<file path="src/rtl/link_pkg.sv">
// Frame constants and transmitter state encoding shared by both ends of the byte link.
package link_pkg;
    typedef enum logic [1:0] {IDLE, START, DATA, STOP} tx_state_t;

    localparam logic START_BIT  = 1'b0;
    localparam logic STOP_BIT   = 1'b1;
    localparam logic IDLE_LEVEL = 1'b1;
endpackage

</file>
<file path="src/rtl/transmit_if.sv">
// Parallel request side and serial line of the transmitter.
interface transmit_if #(parameter int DATA_BITS = 8);
    logic [DATA_BITS-1:0] data_in;
    logic                 send;
    logic                 data_out;
    logic                 busy;
    logic                 finish;

    modport master (output data_in, send, input data_out, busy, finish);
    modport slave  (input data_in, send, output data_out, busy, finish);
endinterface

</file>
<file path="src/rtl/transmit_piso.sv">
// Parallel-in serial-out shift register; LSB leaves first.
module piso #(
    parameter int DATA_BITS = 8
) (
    input  logic                 clk,
    input  logic                 reset,
    input  logic                 load_i,
    input  logic                 shift_i,
    input  logic [DATA_BITS-1:0] par_i,
    output logic                 ser_o,
    output logic                 next_o
);
    logic [DATA_BITS-1:0] sr_q, sr_d;

    always_comb begin
        sr_d = sr_q;
        if (load_i)       sr_d = par_i;
        else if (shift_i) sr_d = sr_q >> 1;
    end

    always_ff @(posedge clk) begin
        if (!reset) sr_q <= '0;
        else        sr_q <= sr_d;
    end

    assign ser_o = sr_q[0];

    // next_o is the bit that becomes ser_o after a shift, so the line register can
    // be loaded with it at the same edge.
    generate
        if (DATA_BITS > 1) begin : g_next
            assign next_o = sr_q[1];
        end else begin : g_next1
            assign next_o = 1'b0;
        end
    endgenerate
endmodule

</file>
<file path="src/rtl/transmit.sv">
// Asynchronous byte-link transmitter: start bit, DATA_BITS LSB-first, stop bit.
module transmit
    import link_pkg::*;
#(
    parameter int CLKS_PER_BIT = 16,
    parameter int DATA_BITS    = 8
) (
    input  logic        clk,
    input  logic        reset,
    transmit_if.slave   tx
);
    localparam int CW = $clog2(CLKS_PER_BIT);
    localparam int IW = $clog2(DATA_BITS + 1);
    localparam logic [CW-1:0] CNT_MAX  = CW'(CLKS_PER_BIT - 1);
    localparam logic [IW-1:0] IDX_LAST = IW'(DATA_BITS - 1);

    tx_state_t     state_q, state_d;
    logic [CW-1:0] cnt_q, cnt_d;
    logic [IW-1:0] idx_q, idx_d;
    logic          dout_q, dout_d;
    logic          busy_q, busy_d;
    logic          fin_q, fin_d;
    logic          load, shift, ser, ser_next;
    logic          bit_end;

    piso #(.DATA_BITS(DATA_BITS)) u_piso (
        .clk     (clk),
        .reset   (reset),
        .load_i  (load),
        .shift_i (shift),
        .par_i   (tx.data_in),
        .ser_o   (ser),
        .next_o  (ser_next)
    );

    assign bit_end = (cnt_q == CNT_MAX);

    // Outputs are computed for the next state so the line changes on the same
    // edge as the state, keeping every output a plain register.
    always_comb begin
        state_d = state_q;
        cnt_d   = cnt_q + 1'b1;
        idx_d   = idx_q;
        dout_d  = dout_q;
        busy_d  = busy_q;
        fin_d   = 1'b0;
        load    = 1'b0;
        shift   = 1'b0;
        unique case (state_q)
            IDLE: begin
                cnt_d  = '0;
                dout_d = IDLE_LEVEL;
                busy_d = 1'b0;
                if (tx.send) begin
                    state_d = START;
                    load    = 1'b1;
                    dout_d  = START_BIT;
                    busy_d  = 1'b1;
                end
            end
            START: begin
                dout_d = START_BIT;
                if (bit_end) begin
                    state_d = DATA;
                    cnt_d   = '0;
                    idx_d   = '0;
                    dout_d  = ser;
                end
            end
            DATA: begin
                dout_d = ser;
                if (bit_end) begin
                    cnt_d = '0;
                    shift = 1'b1;
                    idx_d = idx_q + 1'b1;
                    if (idx_q == IDX_LAST) begin
                        state_d = STOP;
                        dout_d  = STOP_BIT;
                    end else begin
                        dout_d  = ser_next;
                    end
                end
            end
            STOP: begin
                dout_d = STOP_BIT;
                if (bit_end) begin
                    state_d = IDLE;
                    cnt_d   = '0;
                    busy_d  = 1'b0;
                    fin_d   = 1'b1;
                end
            end
            default: state_d = IDLE;
        endcase
    end

    always_ff @(posedge clk) begin
        if (!reset) begin
            state_q <= IDLE;
            cnt_q   <= '0;
            idx_q   <= '0;
            dout_q  <= IDLE_LEVEL;
            busy_q  <= 1'b0;
            fin_q   <= 1'b0;
        end else begin
            state_q <= state_d;
            cnt_q   <= cnt_d;
            idx_q   <= idx_d;
            dout_q  <= dout_d;
            busy_q  <= busy_d;
            fin_q   <= fin_d;
        end
    end

    assign tx.data_out = dout_q;
    assign tx.busy     = busy_q;
    assign tx.finish   = fin_q;
endmodule

</file>
<file path="src/flat_wrapper.sv">
// flat-port wrapper written by rule: the top's interface ports become plain ports
module transmit_flat import link_pkg::*;
#(
    parameter int CLKS_PER_BIT = 16,
    parameter int DATA_BITS    = 8
)
  (clk, reset, tx_data_in, tx_send, tx_data_out, tx_busy, tx_finish);
  transmit_if #(.DATA_BITS(DATA_BITS)) tx_i ();
  input  logic clk;
  input  logic reset;
  input wire logic [$bits(tx_i.data_in)-1:0] tx_data_in;
  input wire logic [$bits(tx_i.send)-1:0] tx_send;
  output wire logic [$bits(tx_i.data_out)-1:0] tx_data_out;
  output wire logic [$bits(tx_i.busy)-1:0] tx_busy;
  output wire logic [$bits(tx_i.finish)-1:0] tx_finish;
  assign tx_i.data_in = tx_data_in;
  assign tx_i.send = tx_send;
  assign tx_data_out = tx_i.data_out;
  assign tx_busy = tx_i.busy;
  assign tx_finish = tx_i.finish;
  transmit #(.CLKS_PER_BIT(CLKS_PER_BIT), .DATA_BITS(DATA_BITS)) u_core (.clk(clk), .reset(reset), .tx(tx_i));
endmodule
</file>
<file path="config.mk">
export PLATFORM = ihp-sg13g2
export DESIGN_NAME = transmit_flat
export DESIGN_NICKNAME = d
export VERILOG_FILES = /design/src/rtl/link_pkg.sv /design/src/rtl/transmit_if.sv /design/src/rtl/transmit_piso.sv /design/src/rtl/transmit.sv /design/src/flat_wrapper.sv
export SDC_FILE = /design/constraint.sdc
export NUM_CORES = 1
export LEC_CHECK = 0
export BUFFER_PORTS_ARGS = -buffer_cell sg13g2_buf_2
export CAP_MARGIN = 20
export CORE_AREA = 18 18 81 84
export DETAILED_ROUTE_END_ITERATION = 10
export DIE_AREA = 0 0 99 102
export GPL_TIMING_DRIVEN = 0
export PLACE_DENSITY = 0.8
export SLEW_MARGIN = 20
export SYNTH_ARGS = -nofsm -noshare
export SYNTH_HDL_FRONTEND = slang
export SYNTH_SLANG_ARGS = --single-unit
</file>
<file path="constraint.sdc">
create_clock -name clk -period 1.65 [get_ports clk]
set_clock_uncertainty 0.2 [all_clocks]
set_input_delay 0.0825 -clock clk [delete_from_list [all_inputs] [get_ports clk]]
set_output_delay 0.0825 -clock clk [all_outputs]
set_load 0.1 [all_outputs]
</file>
<file path="ihp-sg13g2_excerpts/config.mk">
# From ihp-sg13g2/config.mk (excerpt)
# A value set with ?= is a default, which the design's own settings replace.
export DONT_USE_CELLS += \
sg13g2_lgcp_1 \
sg13g2_sighold \
sg13g2_slgcp_1 \
sg13g2_dfrbp_2
export IO_PLACER_V ?= Metal2
export IO_PLACER_H ?= Metal3
export CORE_MARGIN ?= 17.5
export PLACE_DENSITY ?= 0.65
export MIN_ROUTING_LAYER    ?= Metal2
export MAX_ROUTING_LAYER    ?= Metal5
</file>
<file path="ihp-sg13g2_excerpts/tech.lef">
# From ihp-sg13g2/lef/sg13g2_tech.lef (excerpt)
LAYER Metal2
  TYPE ROUTING ;
  DIRECTION VERTICAL ;
  PITCH 0.48 ;
  WIDTH 0.20 ;
END Metal2
LAYER Metal3
  TYPE ROUTING ;
  DIRECTION HORIZONTAL ;
  PITCH 0.42 ;
  WIDTH 0.20 ;
END Metal3
LAYER Metal4
  TYPE ROUTING ;
  DIRECTION VERTICAL ;
  PITCH 0.48 ;
  WIDTH 0.20 ;
END Metal4
LAYER Metal5
  TYPE ROUTING ;
  DIRECTION HORIZONTAL ;
  PITCH 0.42 ;
  WIDTH 0.20 ;
END Metal5
# From ihp-sg13g2/lef/sg13g2_stdcell.lef (excerpt)
SITE CoreSite
  CLASS CORE ;
  SIZE 0.48 BY 3.78 ;
END CoreSite
</file>
<file path="ihp-sg13g2_excerpts/setRC.tcl">
# From ihp-sg13g2/setRC.tcl (excerpt)
# Resistance in kohm and capacitance in pF, per um of wire. Final timing uses extracted values instead.
set_layer_rc -layer Metal2 -resistance 2.53519E-03 -capacitance 1.69121E-04
set_layer_rc -layer Metal3 -resistance 1.54329E-03 -capacitance 1.82832E-04
set_layer_rc -layer Metal4 -resistance 6.31424E-04 -capacitance 1.66454E-04
set_layer_rc -layer Metal5 -resistance 6.84051E-04 -capacitance 8.57431E-05
set_wire_rc -signal -resistance 2.07259E-03 -capacitance 1.73072E-04
set_wire_rc -clock -resistance 2.48603E-03 -capacitance 1.44812E-04
</file>
<file path="ihp-sg13g2_excerpts/cells.lib">
/* Parts of the Liberty data used for synthesis and timing (excerpt, values as in the source).
   Cells: for some kinds of gate, the type with the most total area after synthesis of the first
   run. Some cells of the worst setup path after synthesis of the first run are included. Delay
   tables are given for some arcs of that path, cut to the rows and columns near its slews and
   loads. Of an arc's conditions, only those that set its delay on the path are kept. Further tables
   are examples, with their first few index points only. Other cells, attributes and tables are
   omitted. */
/* ihp-sg13g2/lib/sg13g2_stdcell_typ_1p20V_25C.lib */
library (sg13g2_stdcell_typ_1p20V_25C) {
  delay_model : table_lookup;
  capacitive_load_unit (1,pf);
  leakage_power_unit : "1pW";
  time_unit : "1ns";
  voltage_unit : "1V";
  nom_temperature : 25;
  nom_voltage : 1.2;
  operating_conditions (sg13g2_stdcell_typ_1p20V_25C) {
    process : 1;
    temperature : 25;
    voltage : 1.2;
  }
  lu_table_template (TIMING_DELAY_7x7ds1) {
    variable_1 : input_net_transition;
    variable_2 : total_output_net_capacitance;
  }
  power_lut_template (passive_POWER_7x1ds1) {
    variable_1 : input_transition_time;
  }
  cell (sg13g2_a21oi_1) {
    area : 9.072;
    cell_leakage_power : 114.477;
    pin (Y) {
      direction : "output";
      function : "!((A1*A2)+B1)";
      max_capacitance : 0.3;
    }
    pin (A1) {
      direction : "input";
      capacitance : 0.00301392;
    }
    pin (A2) {
      direction : "input";
      capacitance : 0.00304949;
    }
    pin (B1) {
      direction : "input";
      capacitance : 0.00287829;
    }
  }
  cell (sg13g2_a221oi_1) {
    area : 14.5152;
    pin (Y) {
      direction : "output";
      function : "!((A1*A2)+(B1*B2)+C1)";
      max_capacitance : 0.3;
      timing () {
        related_pin : "B1";
        timing_sense : negative_unate;
        timing_type : combinational;
        when : "(A1 * !A2 * B2 * !C1)";
        cell_rise (TIMING_DELAY_7x7ds1) {
          index_1 ("0.0186, 0.0966");
          index_2 ("0.001, 0.0234");
          values ( \
            "0.0954356, 0.296232", \
            "0.122105, 0.32595" \
          );
        }
      }
    }
    pin (A1) {
      direction : "input";
      capacitance : 0.00296655;
    }
    pin (A2) {
      direction : "input";
      capacitance : 0.00300247;
    }
    pin (B1) {
      direction : "input";
      capacitance : 0.00292453;
    }
    pin (B2) {
      direction : "input";
      capacitance : 0.00302059;
    }
    pin (C1) {
      direction : "input";
      capacitance : 0.0028559;
    }
  }
  cell (sg13g2_and4_1) {
    area : 14.5152;
    pin (X) {
      direction : "output";
      function : "(A*B*C*D)";
      max_capacitance : 0.3;
      timing () {
        related_pin : "B";
        timing_sense : positive_unate;
        timing_type : combinational;
        cell_rise (TIMING_DELAY_7x7ds1) {
          index_1 ("0.0186, 0.0966");
          index_2 ("0.001, 0.0234, 0.039");
          values ( \
            "0.127583, 0.210797, 0.255763", \
            "0.157046, 0.240545, 0.285983" \
          );
        }
      }
    }
    pin (A) {
      direction : "input";
      capacitance : 0.00236977;
    }
    pin (B) {
      direction : "input";
      capacitance : 0.00249579;
    }
    pin (C) {
      direction : "input";
      capacitance : 0.00249119;
    }
    pin (D) {
      direction : "input";
      capacitance : 0.00249915;
    }
  }
  cell (sg13g2_buf_8) {
    area : 23.5872;
    cell_leakage_power : 692.69;
    pin (X) {
      direction : "output";
      function : "A";
      max_capacitance : 2.4;
      timing () {
        related_pin : "A";
        timing_sense : positive_unate;
        timing_type : combinational;
        cell_rise (TIMING_DELAY_7x7ds1) {
          index_1 ("0.0186, 0.0966");
          index_2 ("0.001, 0.1872, 0.312");
          values ( \
            "0.0558704, 0.128711, 0.172578", \
            "0.0936785, 0.167695, 0.211413" \
          );
        }
      }
    }
    pin (A) {
      direction : "input";
      capacitance : 0.00856578;
    }
  }
  cell (sg13g2_dfrbpq_1) {
    area : 48.9888;
    cell_leakage_power : 510.516;
    pin (Q) {
      direction : "output";
      function : "IQ";
      max_capacitance : 0.3;
      timing () {
        related_pin : "CLK";
        timing_sense : non_unate;
        timing_type : rising_edge;
        cell_rise (TIMING_DELAY_7x7ds1) {
          index_1 ("0.0186, 0.0966");
          index_2 ("0.001, 0.0234");
          values ( \
            "0.156312, 0.221556", \
            "0.193883, 0.259702" \
          );
        }
      }
    }
    pin (CLK) {
      direction : "input";
      capacitance : 0.00276968;
      internal_power () {
        rise_power (passive_POWER_7x1ds1) {
          index_1 ("0.0186, 0.0966, 0.174");
          values ( \
            "0.0110468, 0.0106605, 0.0106869" \
          );
        }
      }
    }
    pin (D) {
      direction : "input";
      capacitance : 0.00141962;
    }
    pin (RESET_B) {
      direction : "input";
      capacitance : 0.00508666;
    }
    ff (IQ,IQN) {
      clear : "RESET_B'";
      clocked_on : "CLK";
      next_state : "D";
    }
  }
  cell (sg13g2_nand3_1) {
    area : 9.072;
    cell_leakage_power : 87.1848;
    pin (Y) {
      direction : "output";
      function : "!(A*B*C)";
      max_capacitance : 0.3;
      timing () {
        related_pin : "B";
        timing_sense : negative_unate;
        timing_type : combinational;
        cell_fall (TIMING_DELAY_7x7ds1) {
          index_1 ("0.0186, 0.0966, 0.174");
          index_2 ("0.001, 0.0234");
          values ( \
            "0.0533148, 0.188643", \
            "0.0793009, 0.223065", \
            "0.0964369, 0.254611" \
          );
        }
      }
    }
    pin (A) {
      direction : "input";
      capacitance : 0.00287977;
    }
    pin (B) {
      direction : "input";
      capacitance : 0.00300949;
    }
    pin (C) {
      direction : "input";
      capacitance : 0.00297917;
    }
  }
  cell (sg13g2_o21ai_1) {
    area : 9.072;
    cell_leakage_power : 126.64;
    pin (Y) {
      direction : "output";
      function : "!((A1+A2)*B1)";
      max_capacitance : 0.3;
    }
    pin (A1) {
      direction : "input";
      capacitance : 0.00337155;
    }
    pin (A2) {
      direction : "input";
      capacitance : 0.0033406;
    }
    pin (B1) {
      direction : "input";
      capacitance : 0.00320963;
    }
  }
}
</file>
Yosys cells after proc, flatten, opt, wreduce, memory -nomap -nowiden --
Cells that the tools add are included.
Cells by class: add/subtract/negate cells 2, eq/ne operators 10, mux-type cells 24, reductions and logical operators 9
Operator list (number):
- 8-bit 2-to-1 mux | 2
- 4-bit one-hot mux with 2 select lines | 2
- 4-bit 2-to-1 mux | 3
- 2-bit 2-to-1 mux | 5
- 1-bit 2-to-1 mux | 9
- 4-bit by 1-bit adder with 4-bit output (second input constant) | 2
- 2-bit by 1-bit != test with 1-bit output (second input constant) | 4
- 2-bit one-hot mux with 4 select lines | 1
- 2-bit nonzero test | 3
- 5-bit AND reduction | 1
- 2-bit == test (second input constant) | 2
- 4-bit by 3-bit == test with 1-bit output (second input constant) | 1
- 4-bit == test (second input constant) | 1
- 1-bit one-hot mux with 4 select lines | 1
- 2-bit AND reduction | 2
- 3-bit AND reduction | 1
- 3-bit OR reduction | 1
- 2-bit by 1-bit == test with 1-bit output (second input constant) | 1
- 2-bit zero test | 1
- 2-bit != test (second input constant) | 1
- 1-bit one-hot mux with 2 select lines | 1
Storage, ports and cells: register bits after elaboration 21, output and inout bits 3, word-level logic and storage cells 52

Depth between registers and ports, before layout --
Gate-level depths: netlist of the first run.
word-level depth 5, depth in mapped cells 6, mapped depth without buffers 4

Hierarchy --
Synthesis of the first run repeated with hierarchy kept, for this count alone.
Unflattened totals: cells, all modules 129, area total of the unflattened synthesis 2081.0 µm²
Modules (own cells, without submodules):
- transmit | instances 1, cells an instance 85, area an instance 1295.4 µm²
- piso | instances 1, cells an instance 44, area an instance 785.6 µm²

Least setup slack after synthesis of the first run --
Ideal clock, no wire load.
kind register to register, start reg u_core.cnt_q[1], end reg u_core.state_q[0], library setup time 0.138 ns, arrival 0.716 ns, data required time 1.312 ns, slack 0.596 ns, stages on the path, launching flop included 6, path buffers 2, period minus slack after synthesis 1.054 ns, cells stage by stage dfrbpq_1 -> and4_1 -> buf_8 -> buf_8 -> nand3_1 -> a221oi_1
Between the ends: word-level cells in the longest chain between the ends 3, elaborated cells between the ends (all ways) 5, those cells by class eq/ne (4); reduce/logical (1)
Ends and longest elaborated chain:
- from (decl) | line transmit.sv:18 | logic [CW-1:0] cnt_q, cnt_d;
- from (signal assigned) | line transmit.sv:107 | cnt_q <= cnt_d;
- 4-bit == test * | line transmit.sv:36 | assign bit_end = (cnt_q == CNT_MAX);
- 2-bit by 1-bit != test with 1-bit output (no line)
- 5-bit AND reduction (no line) *
- to (signal assigned) | line transmit.sv:106 | state_q <= state_d;
- to (decl) | line transmit.sv:17 | tx_state_t state_q, state_d;
Every way passes the cells marked *; elsewhere a longest branch is shown, timed or not. A chain may end at the register's enable or synchronous reset.

Worst setup path in the final report of the first run --
start in reset, end reg u_core.u_piso.sr_q[7]
RTL lines:
- from (decl) | line flat_wrapper.sv:10 | input logic reset;
- to (signal assigned) | line transmit_piso.sv:23 | else sr_q <= sr_d;
- to (decl) | line transmit_piso.sv:13 | logic [DATA_BITS-1:0] sr_q, sr_d;
No word-level cell between the ends.

Cells and area after synthesis of the first run, for the excerpt's cell types --
Instances and area:
- dfrbpq_1 | number 21, area of all instances 1028.8 µm²
- o21ai_1 | number 26, area of all instances 235.9 µm²
- nand3_1 | number 14, area of all instances 127.0 µm²
- a21oi_1 | number 9, area of all instances 81.6 µm²
- buf_8 | number 3, area of all instances 70.8 µm²
- a221oi_1 | number 4, area of all instances 58.1 µm²
- and4_1 | number 1, area of all instances 14.5 µm²
- types not in the excerpt (21) | number 59, area of all instances 575.2 µm²
- all cells | number 137, area of all instances 2191.8 µm²

Cell delays on the worst setup path before layout of the first run --
Ideal clock, no wire load.
Launch: kind register to register, clock arrival at the launching flip-flop 0.0000 ns
Arcs:
- dfrbpq_1 | arc CLK->Q, edges rise->rise, input slew 0.0000 ns, fanout 5, load capacitance 0.0170 pF, cell delay 0.1937 ns
- and4_1 | arc B->X, edges rise->rise, input slew 0.0784 ns, fanout 1, load capacitance 0.0087 pF, cell delay 0.1789 ns
- buf_8 | arc A->X, edges rise->rise, input slew 0.0611 ns, fanout 3, load capacitance 0.0289 pF, cell delay 0.0875 ns
- buf_8 | arc A->X, edges rise->rise, input slew 0.0297 ns, fanout 10, load capacitance 0.0326 pF, cell delay 0.0736 ns
- nand3_1 | arc B->Y, edges rise->fall, input slew 0.0301 ns, fanout 1, load capacitance 0.0029 pF, cell delay 0.0689 ns
- a221oi_1 | arc B1->Y, edges fall->rise, input slew 0.0601 ns, fanout 1, load capacitance 0.0014 pF, cell delay 0.1133 ns
At the end point: arrival 0.7160 ns, data required time 1.3117 ns, slack 0.5957 ns

==> results.yml, run 1 <==
die:
  std_cell_rows: 17
  fp.dieH_um: 102
  core-area_sq_mm: 0.00401
  nWellTaps: 0
  fp.dieW_um: 99
  die_area_sq_mm: 0.0101
  initial_core_util_pct: 54.7
  io-pin-count: 14
final_layout:
  synthToLayoutAreaGrowth_pct: 30.0
  final_cell_mix: "26 x o21ai_1, 21 x buf_2, 21 x tiehi"
  final_common_cell: "o21ai_1"
  n_antenna_cell: 0
  drive_above_1_share_pct: 15.7
  final_area_sq_mm: 0.00285
  num-nets-final: 214
critical_path:
  crit_arrival_ns: 1.45
  slowest_delay_ns: 0.38
  regToRegSetupSlack_ns: 0.09
  startpoint: "reset"
  reg2reg_from: "u_core.state_q[0]"
  worstSetupPathType: "in2reg"
  crit_path_end_kind: "flop"
  reg2reg_depth: 7
  cp.required_ns: 1.53
  cp_max_fo: 8
  cp-start-kind: "input pin"
  r2r-end: "u_core.u_piso.sr_q[6]"
  path_buf_inv: 6
  crit_family: "buffers and inverters"
  worst_path_max_delay_cell: "dlygate4sd3_1"
  path_cells: "dlygate4sd3_1 -> buf_2 -> buf_2 -> buf_1 -> inv_1 -> a21oi_1 -> dlygate4sd3_1"
sta:
  worst_slack_ns: 0.0858
  rsz0062_at_grt: "no"
  setup_viol: 0
  slew_viol_final: 0
  fanout_violations: 0
  finalHoldViolations: 0
  finalCritPeriodShare_pct: 94.8
  finalCriticalPeriod_ns: 1.56
  fin_tns_setup_ns: 0
  fmax_ghz: 0.639
  worst_pin_slew_ns: 0.247
  slew-limit-headroom_pct: 90.1
  holdWs_ns: 0.130
clock_network:
  htreeDepth: 2
  clockBufferDepth: 2
  cts_tree: "built"
  insertion_delay_ns: 0.20
  numClockSinks: 21
  clkTransAtPathRegs_ns: 0.06
  cts_buffers: 5
  cts_root_buf: "buf_2"
min_path:
  min_to: "u_core.idx_q[3]"
  holdPathStages: 2
  hp-start: "u_core.idx_q[3]"
  hold_path_class: "reg2reg"
place:
  numPortBuffers: 13
  gp_congestion: 0.472
  dp_hpwl_um: 3070
  place_area_sq_mm: 0.00252
  dpl_worst_slack_ns: 0.275
drt:
  viasPerCell: 5.78
  drtPass1Iterations: 4
  vias: 1180
  drt-initial-drc-count: 124
  wl_metal4_um: 262
  wl_metal3_um: 1680
  wl_metal2_um: 2200
  wl_per_cell_um: 20.3
  highest_layer: "Metal5"
  antenna_left: 0
  drc_errors: 0
  finalWirelength_um: 4150
global_routing:
  grt_max_degree: 9
  grt.overflow.total: 0
  track_usage_pct: 6.23
  antenna_found_initial: 0
  grt_pass1_vias: 1104
  grt_pass1_wl_um: 6830
yosys:
  yosys.area.top_type_share_pct: 46.9
  synth-simple-area-share_pct: 23.8
  synth_cell_types: 28
  synth.top_cells.by_area: "dfrbpq_1 47%, o21ai_1 11%, nand3_1 5.8%, a21oi_1 3.7%, buf_8 3.2%"
  ys_seq_area_share_pct: 46.9
  yosys.area_share.xor_xnor_pct: 2.65
  synth-seq-cells: 21
  synth_area_sq_mm: 0.00219
  synth_compound_area_share_pct: 17.7
  synth.area.mux_share_pct: 0
  synth_comb_area_leader: "simple AND/OR/NAND/NOR gates"
  synth.avg_cell_area_sq_um: 16.0
  ys.warnings.count: 1
  ys.flop_type: "dfrbpq_1"
  synth_cells: 137
  synth_top_area_cell: "dfrbpq_1"
pwr:
  ir_worst_vdd_v: 0.00327
  power_frac_clock_pct: 17.9
  switching_share_pct: 18.0
  cellLeakagePower_nw: 90.1
  p_per_area_mw_per_mm2: 353
  pwr-share-seq_pct: 71.3
  combPwrFrac_pct: 10.8
  p_switching_w: 0.000182
  p_int_w: 0.000825
job:
  maxCapViolCount: 0
run_status:
  status: "finished clean"
==> flip-flops by register name, summed over array words and instances (netlist names) <==
register            cells
u_core.cnt_q            4
u_core.u_piso.sr_q      8
u_core.idx_q            4
u_core.tx.data_out      1
u_core.state_q          2
u_core.tx.busy          1
u_core.tx.finish        1
==> how the worst max path moves through the flow <==
stage / slack (ns) / cells after the start / end
floorplan: 0.60 / 5 / u_core.state_q[0]
global placement: 0.53 / 6 / u_core.u_piso.sr_q[6]
detailed placement: 0.28 / 7 / u_core.u_piso.sr_q[4]
CTS: 0.02 / 5 / u_core.u_piso.sr_q[7]
global route: 0.004 / 8 / u_core.u_piso.sr_q[6]
finish: 0.09 / 7 / u_core.u_piso.sr_q[7]
==> synthesized netlist by cell type, types with 3 or more instances <==
master    count
inv_1         7
nand4_1       3
dfrbpq_1     21
nand3_1      14
nor2b_1       5
o21ai_1      26
buf_2         3
buf_8         3
nor2_1        8
a221oi_1      4
nand2_1       6
nor3_1        4
nand2b_1      5
a21oi_1       9
==> power groups by stage <==
stage	combinational, W	sequential (W)	clock [W]
detailed placement	0.0000799	0.000729	0
global route	0.000118	0.000717	0.000213
finish	0.000108	0.000718	0.000181
floorplan	0.0000435	0.000739	0
CTS	0.000104	0.000716	0.000189
global placement	0.0000755	0.000728	0
==> layout make-up <==
| type | instances | area (sq um) |
|---|---|---|
| Inverter | 7 | 38.1 |
| Timing Repair Buffer | 39 | 443 |
| Sequential cell | 21 | 1030 |
| Multi-Input combinational cell | 100 | 971 |
| Clock buffer | 5 | 45.4 |
| Clock inverter | 3 | 16.3 |
| Fill cell | 197 | 1160 |
| Buffer | 8 | 151 |
| Tie cell | 21 | 152 |
==> metal layers <==
metal,vias to the layer above,GRT usage [%]
Metal2,523,16.7
Metal3,45,8.99
Metal4,2,0
Metal5,-,0
Metal1,610,-
==> repair_timing <==
action | CTS | global route
setup buffers | 0 | 2
endpoints found under the hold margin | 11 | 0
setup endpoints to repair | 0 | 1
hold buffers | 16 | 0
gates resized for setup | 0 | 3
==> per-stage QoR <==
stage               utilization (%)  power [W]  instances
finish                         71.0    0.00101        204
global route                   71.0    0.00105        204
CTS                            70.9    0.00101        203
detailed placement             62.9   0.000809        179
global placement               61.2   0.000804        170
floorplan                         -   0.000782        157
==> kinds of logic after synthesis <==
logic type      after synthesis
flops                        21
simple gates                 56
buf+inv                      15
compound gates               40
xor+xnor                      4
other cells                   1
==> worst reg2reg max path, stage delays in order, from the launching register on <==
cell,delay (ns)
dfrbpq_2,0.24
nor2_2,0.09
buf_1,0.09
nand2_2,0.07
buf_1,0.16
o21ai_1,0.13
dlygate4sd3_1,0.41
a221oi_1,0.04
Power figures use the tool's default switching activity.
==> run 2: changes to the inputs <==
Settings changed: CORE_AREA 18 18 81 84 to 22 22 85 88, DIE_AREA 0 0 99 102 to 0 0 107 110.
==> run 2 against run 1 <==
Effect of this change: first-iteration DRC count is 20% higher; largest power group unchanged; clock power is 3% lower; register-to-register slack better by 0.05 ns; highest routed layer is now Metal4.
==> results.yml, run 2 (synthesized netlist as in run 1, its figures left out) <==
run_status:
  status: "finished clean"
final_layout:
  fillers: 198
  n_antenna_cell: 0
  seqCellArea_sq_mm: 0.00103
  regMostFlops: "u_core.u_piso.sr_q"
  drive_above_1_share_pct: 14.6
  num-nets-final: 209
  final_common_cell: "o21ai_1"
  top_regs: "u_core.u_piso.sr_q x8, u_core.cnt_q x4, u_core.idx_q x4"
  final_cell_count_no_fill: 199
  synthToLayoutAreaGrowth_pct: 26.7
  largest_reg_flops: 8
  multi_input_area_sq_um: 967
  final_core_util_pct: 68.7
  final_cell_mix: "26 x o21ai_1, 21 x buf_2, 21 x dfrbpq_1, 21 x tiehi, 14 x nand3_1"
clock_network:
  insertion_delay_ns: 0.20
  htreeDepth: 2
  cts_root_buf: "buf_2"
  clkTransAtPathRegs_ns: 0.07
  cts_tree: "built"
  cts_setup_buffers: 0
  numClockSinks: 21
  cts_buffers: 5
  clockBufferDepth: 2
sta:
  slew_viol_final: 0
  finalHoldViolations: 0
  rsz0062_at_grt: "no"
  holdWs_ns: 0.0142
  setup_viol: 0
  slew-limit-headroom_pct: 91.4
  finalCriticalPeriod_ns: 1.51
  fin_tns_setup_ns: 0
  finalCritPeriodShare_pct: 91.7
  fanout_violations: 0
  worst_pin_slew_ns: 0.215
  fmax_ghz: 0.661
place:
  dp_hpwl_um: 3060
  gp_congestion: 0.488
  place_inst: 179
  numPortBuffers: 13
die:
  fp.dieH_um: 110
  nWellTaps: 0
  die_area_sq_mm: 0.0118
  initial_core_util_pct: 54.2
  std_cell_rows: 17
  fp.dieW_um: 107
  io-pin-count: 14
  core-area_sq_mm: 0.00404
critical_path:
  regToRegSetupSlack_ns: 0.14
  cp_max_fo: 8
  crit_arrival_ns: 1.37
  worstSetupPathType: "reg2reg"
  crit_path_end_kind: "flop"
  cp.required_ns: 1.51
  cp-start-kind: "flop"
pwr:
  cellLeakagePower_nw: 95.2
  p_per_area_mw_per_mm2: 358
  ir_worst_vdd_v: 0.00248
drt:
  drc_errors: 0
  vias: 1163
  drt-initial-drc-count: 149
  drtPass1Iterations: 4
  wl_per_cell_um: 20.7
  viasPerCell: 5.84
  finalWirelength_um: 4130
  antenna_left: 0
global_routing:
  antenna_found_initial: 0
  grt_max_degree: 9
  grt_pass1_wl_um: 6830
  grt.overflow.total: 0
  track_usage_pct: 5.37
  grt_pass1_vias: 1178
job:
  maxCapViolCount: 0
min_path:
  hold_path_class: "in2reg"
[run 2: cell count changes in the layout (fill, tap and decap cells not counted)]
cell,change
buf_1,-2
dfrbpq_2,-2
dfrbpq_1,+2
dlygate4sd3_1,-3
nor2b_1,+1
nor2b_2,-1
[run 2: critical path, cell delays in order (launching register included)]
cell and delay [ns]:
dfrbpq_1 0.21, buf_8 0.08, buf_1 0.16, or2_1 0.14
o21ai_1 0.08, dlygate4sd3_1 0.40, nor3_1 0.11
[run 2: power by group]
part	switching [W]	internal [W]	total [W]
logic	0.0000554	0.0000460	0.000101
clock network	0.000110	0.0000659	0.000176
registers	0.0000105	0.000707	0.000717
total	0.000176	0.000819	0.000994
[run 2: layout make-up]
class | instances | area share [%]
clock inverters | 3 | 0.588
plain buffers | 8 | 5.42
flip-flops and latches | 21 | 37.0
clock buffers | 5 | 1.63
tie cells | 21 | 5.49
inverters | 7 | 1.37
repair buffers | 34 | 13.7
multi-input cells | 100 | 34.8
[run 2: per-stage QoR]
stage          setup slack, ns  instance area, sq um  total power (W)
2_1_floorplan            0.596                  2340         0.000782
3_3_place_gp             0.542                  2450         0.000804
3_5_place_dp             0.335                  2520         0.000810
4_1_cts                  0.158                  2780         0.000999
5_1_grt                 0.0564                  2780          0.00103
6_report                 0.136                  2780         0.000994
[run 2: repair_timing]
item / in CTS / in global routing
gates resized for setup: 0 / 0
hold buffers: 12 / 0
setup endpoints to repair: 0 / 0
hold endpoints to repair: 15 / 0
[run 2: routing by layer]
metal	vias to the layer above	routed length, um	GRT usage [%]	share of wire (%)
Metal5	-	0	0	0
Metal1	601	-	-	-
Metal4	0	464	0.408	11
Metal3	69	1670	8.03	40
Metal2	493	1990	13.7	48
[run 2: worst paths after layout]
check,start,endpoint,cells after the start
max,u_core.state_q[1],u_core.tx.busy,6
min,tx_data_in[3],u_core.u_piso.sr_q[3],5
min reg2reg,u_core.u_piso.sr_q[7],u_core.u_piso.sr_q[7],2
max reg2reg,u_core.state_q[1],u_core.tx.busy,6
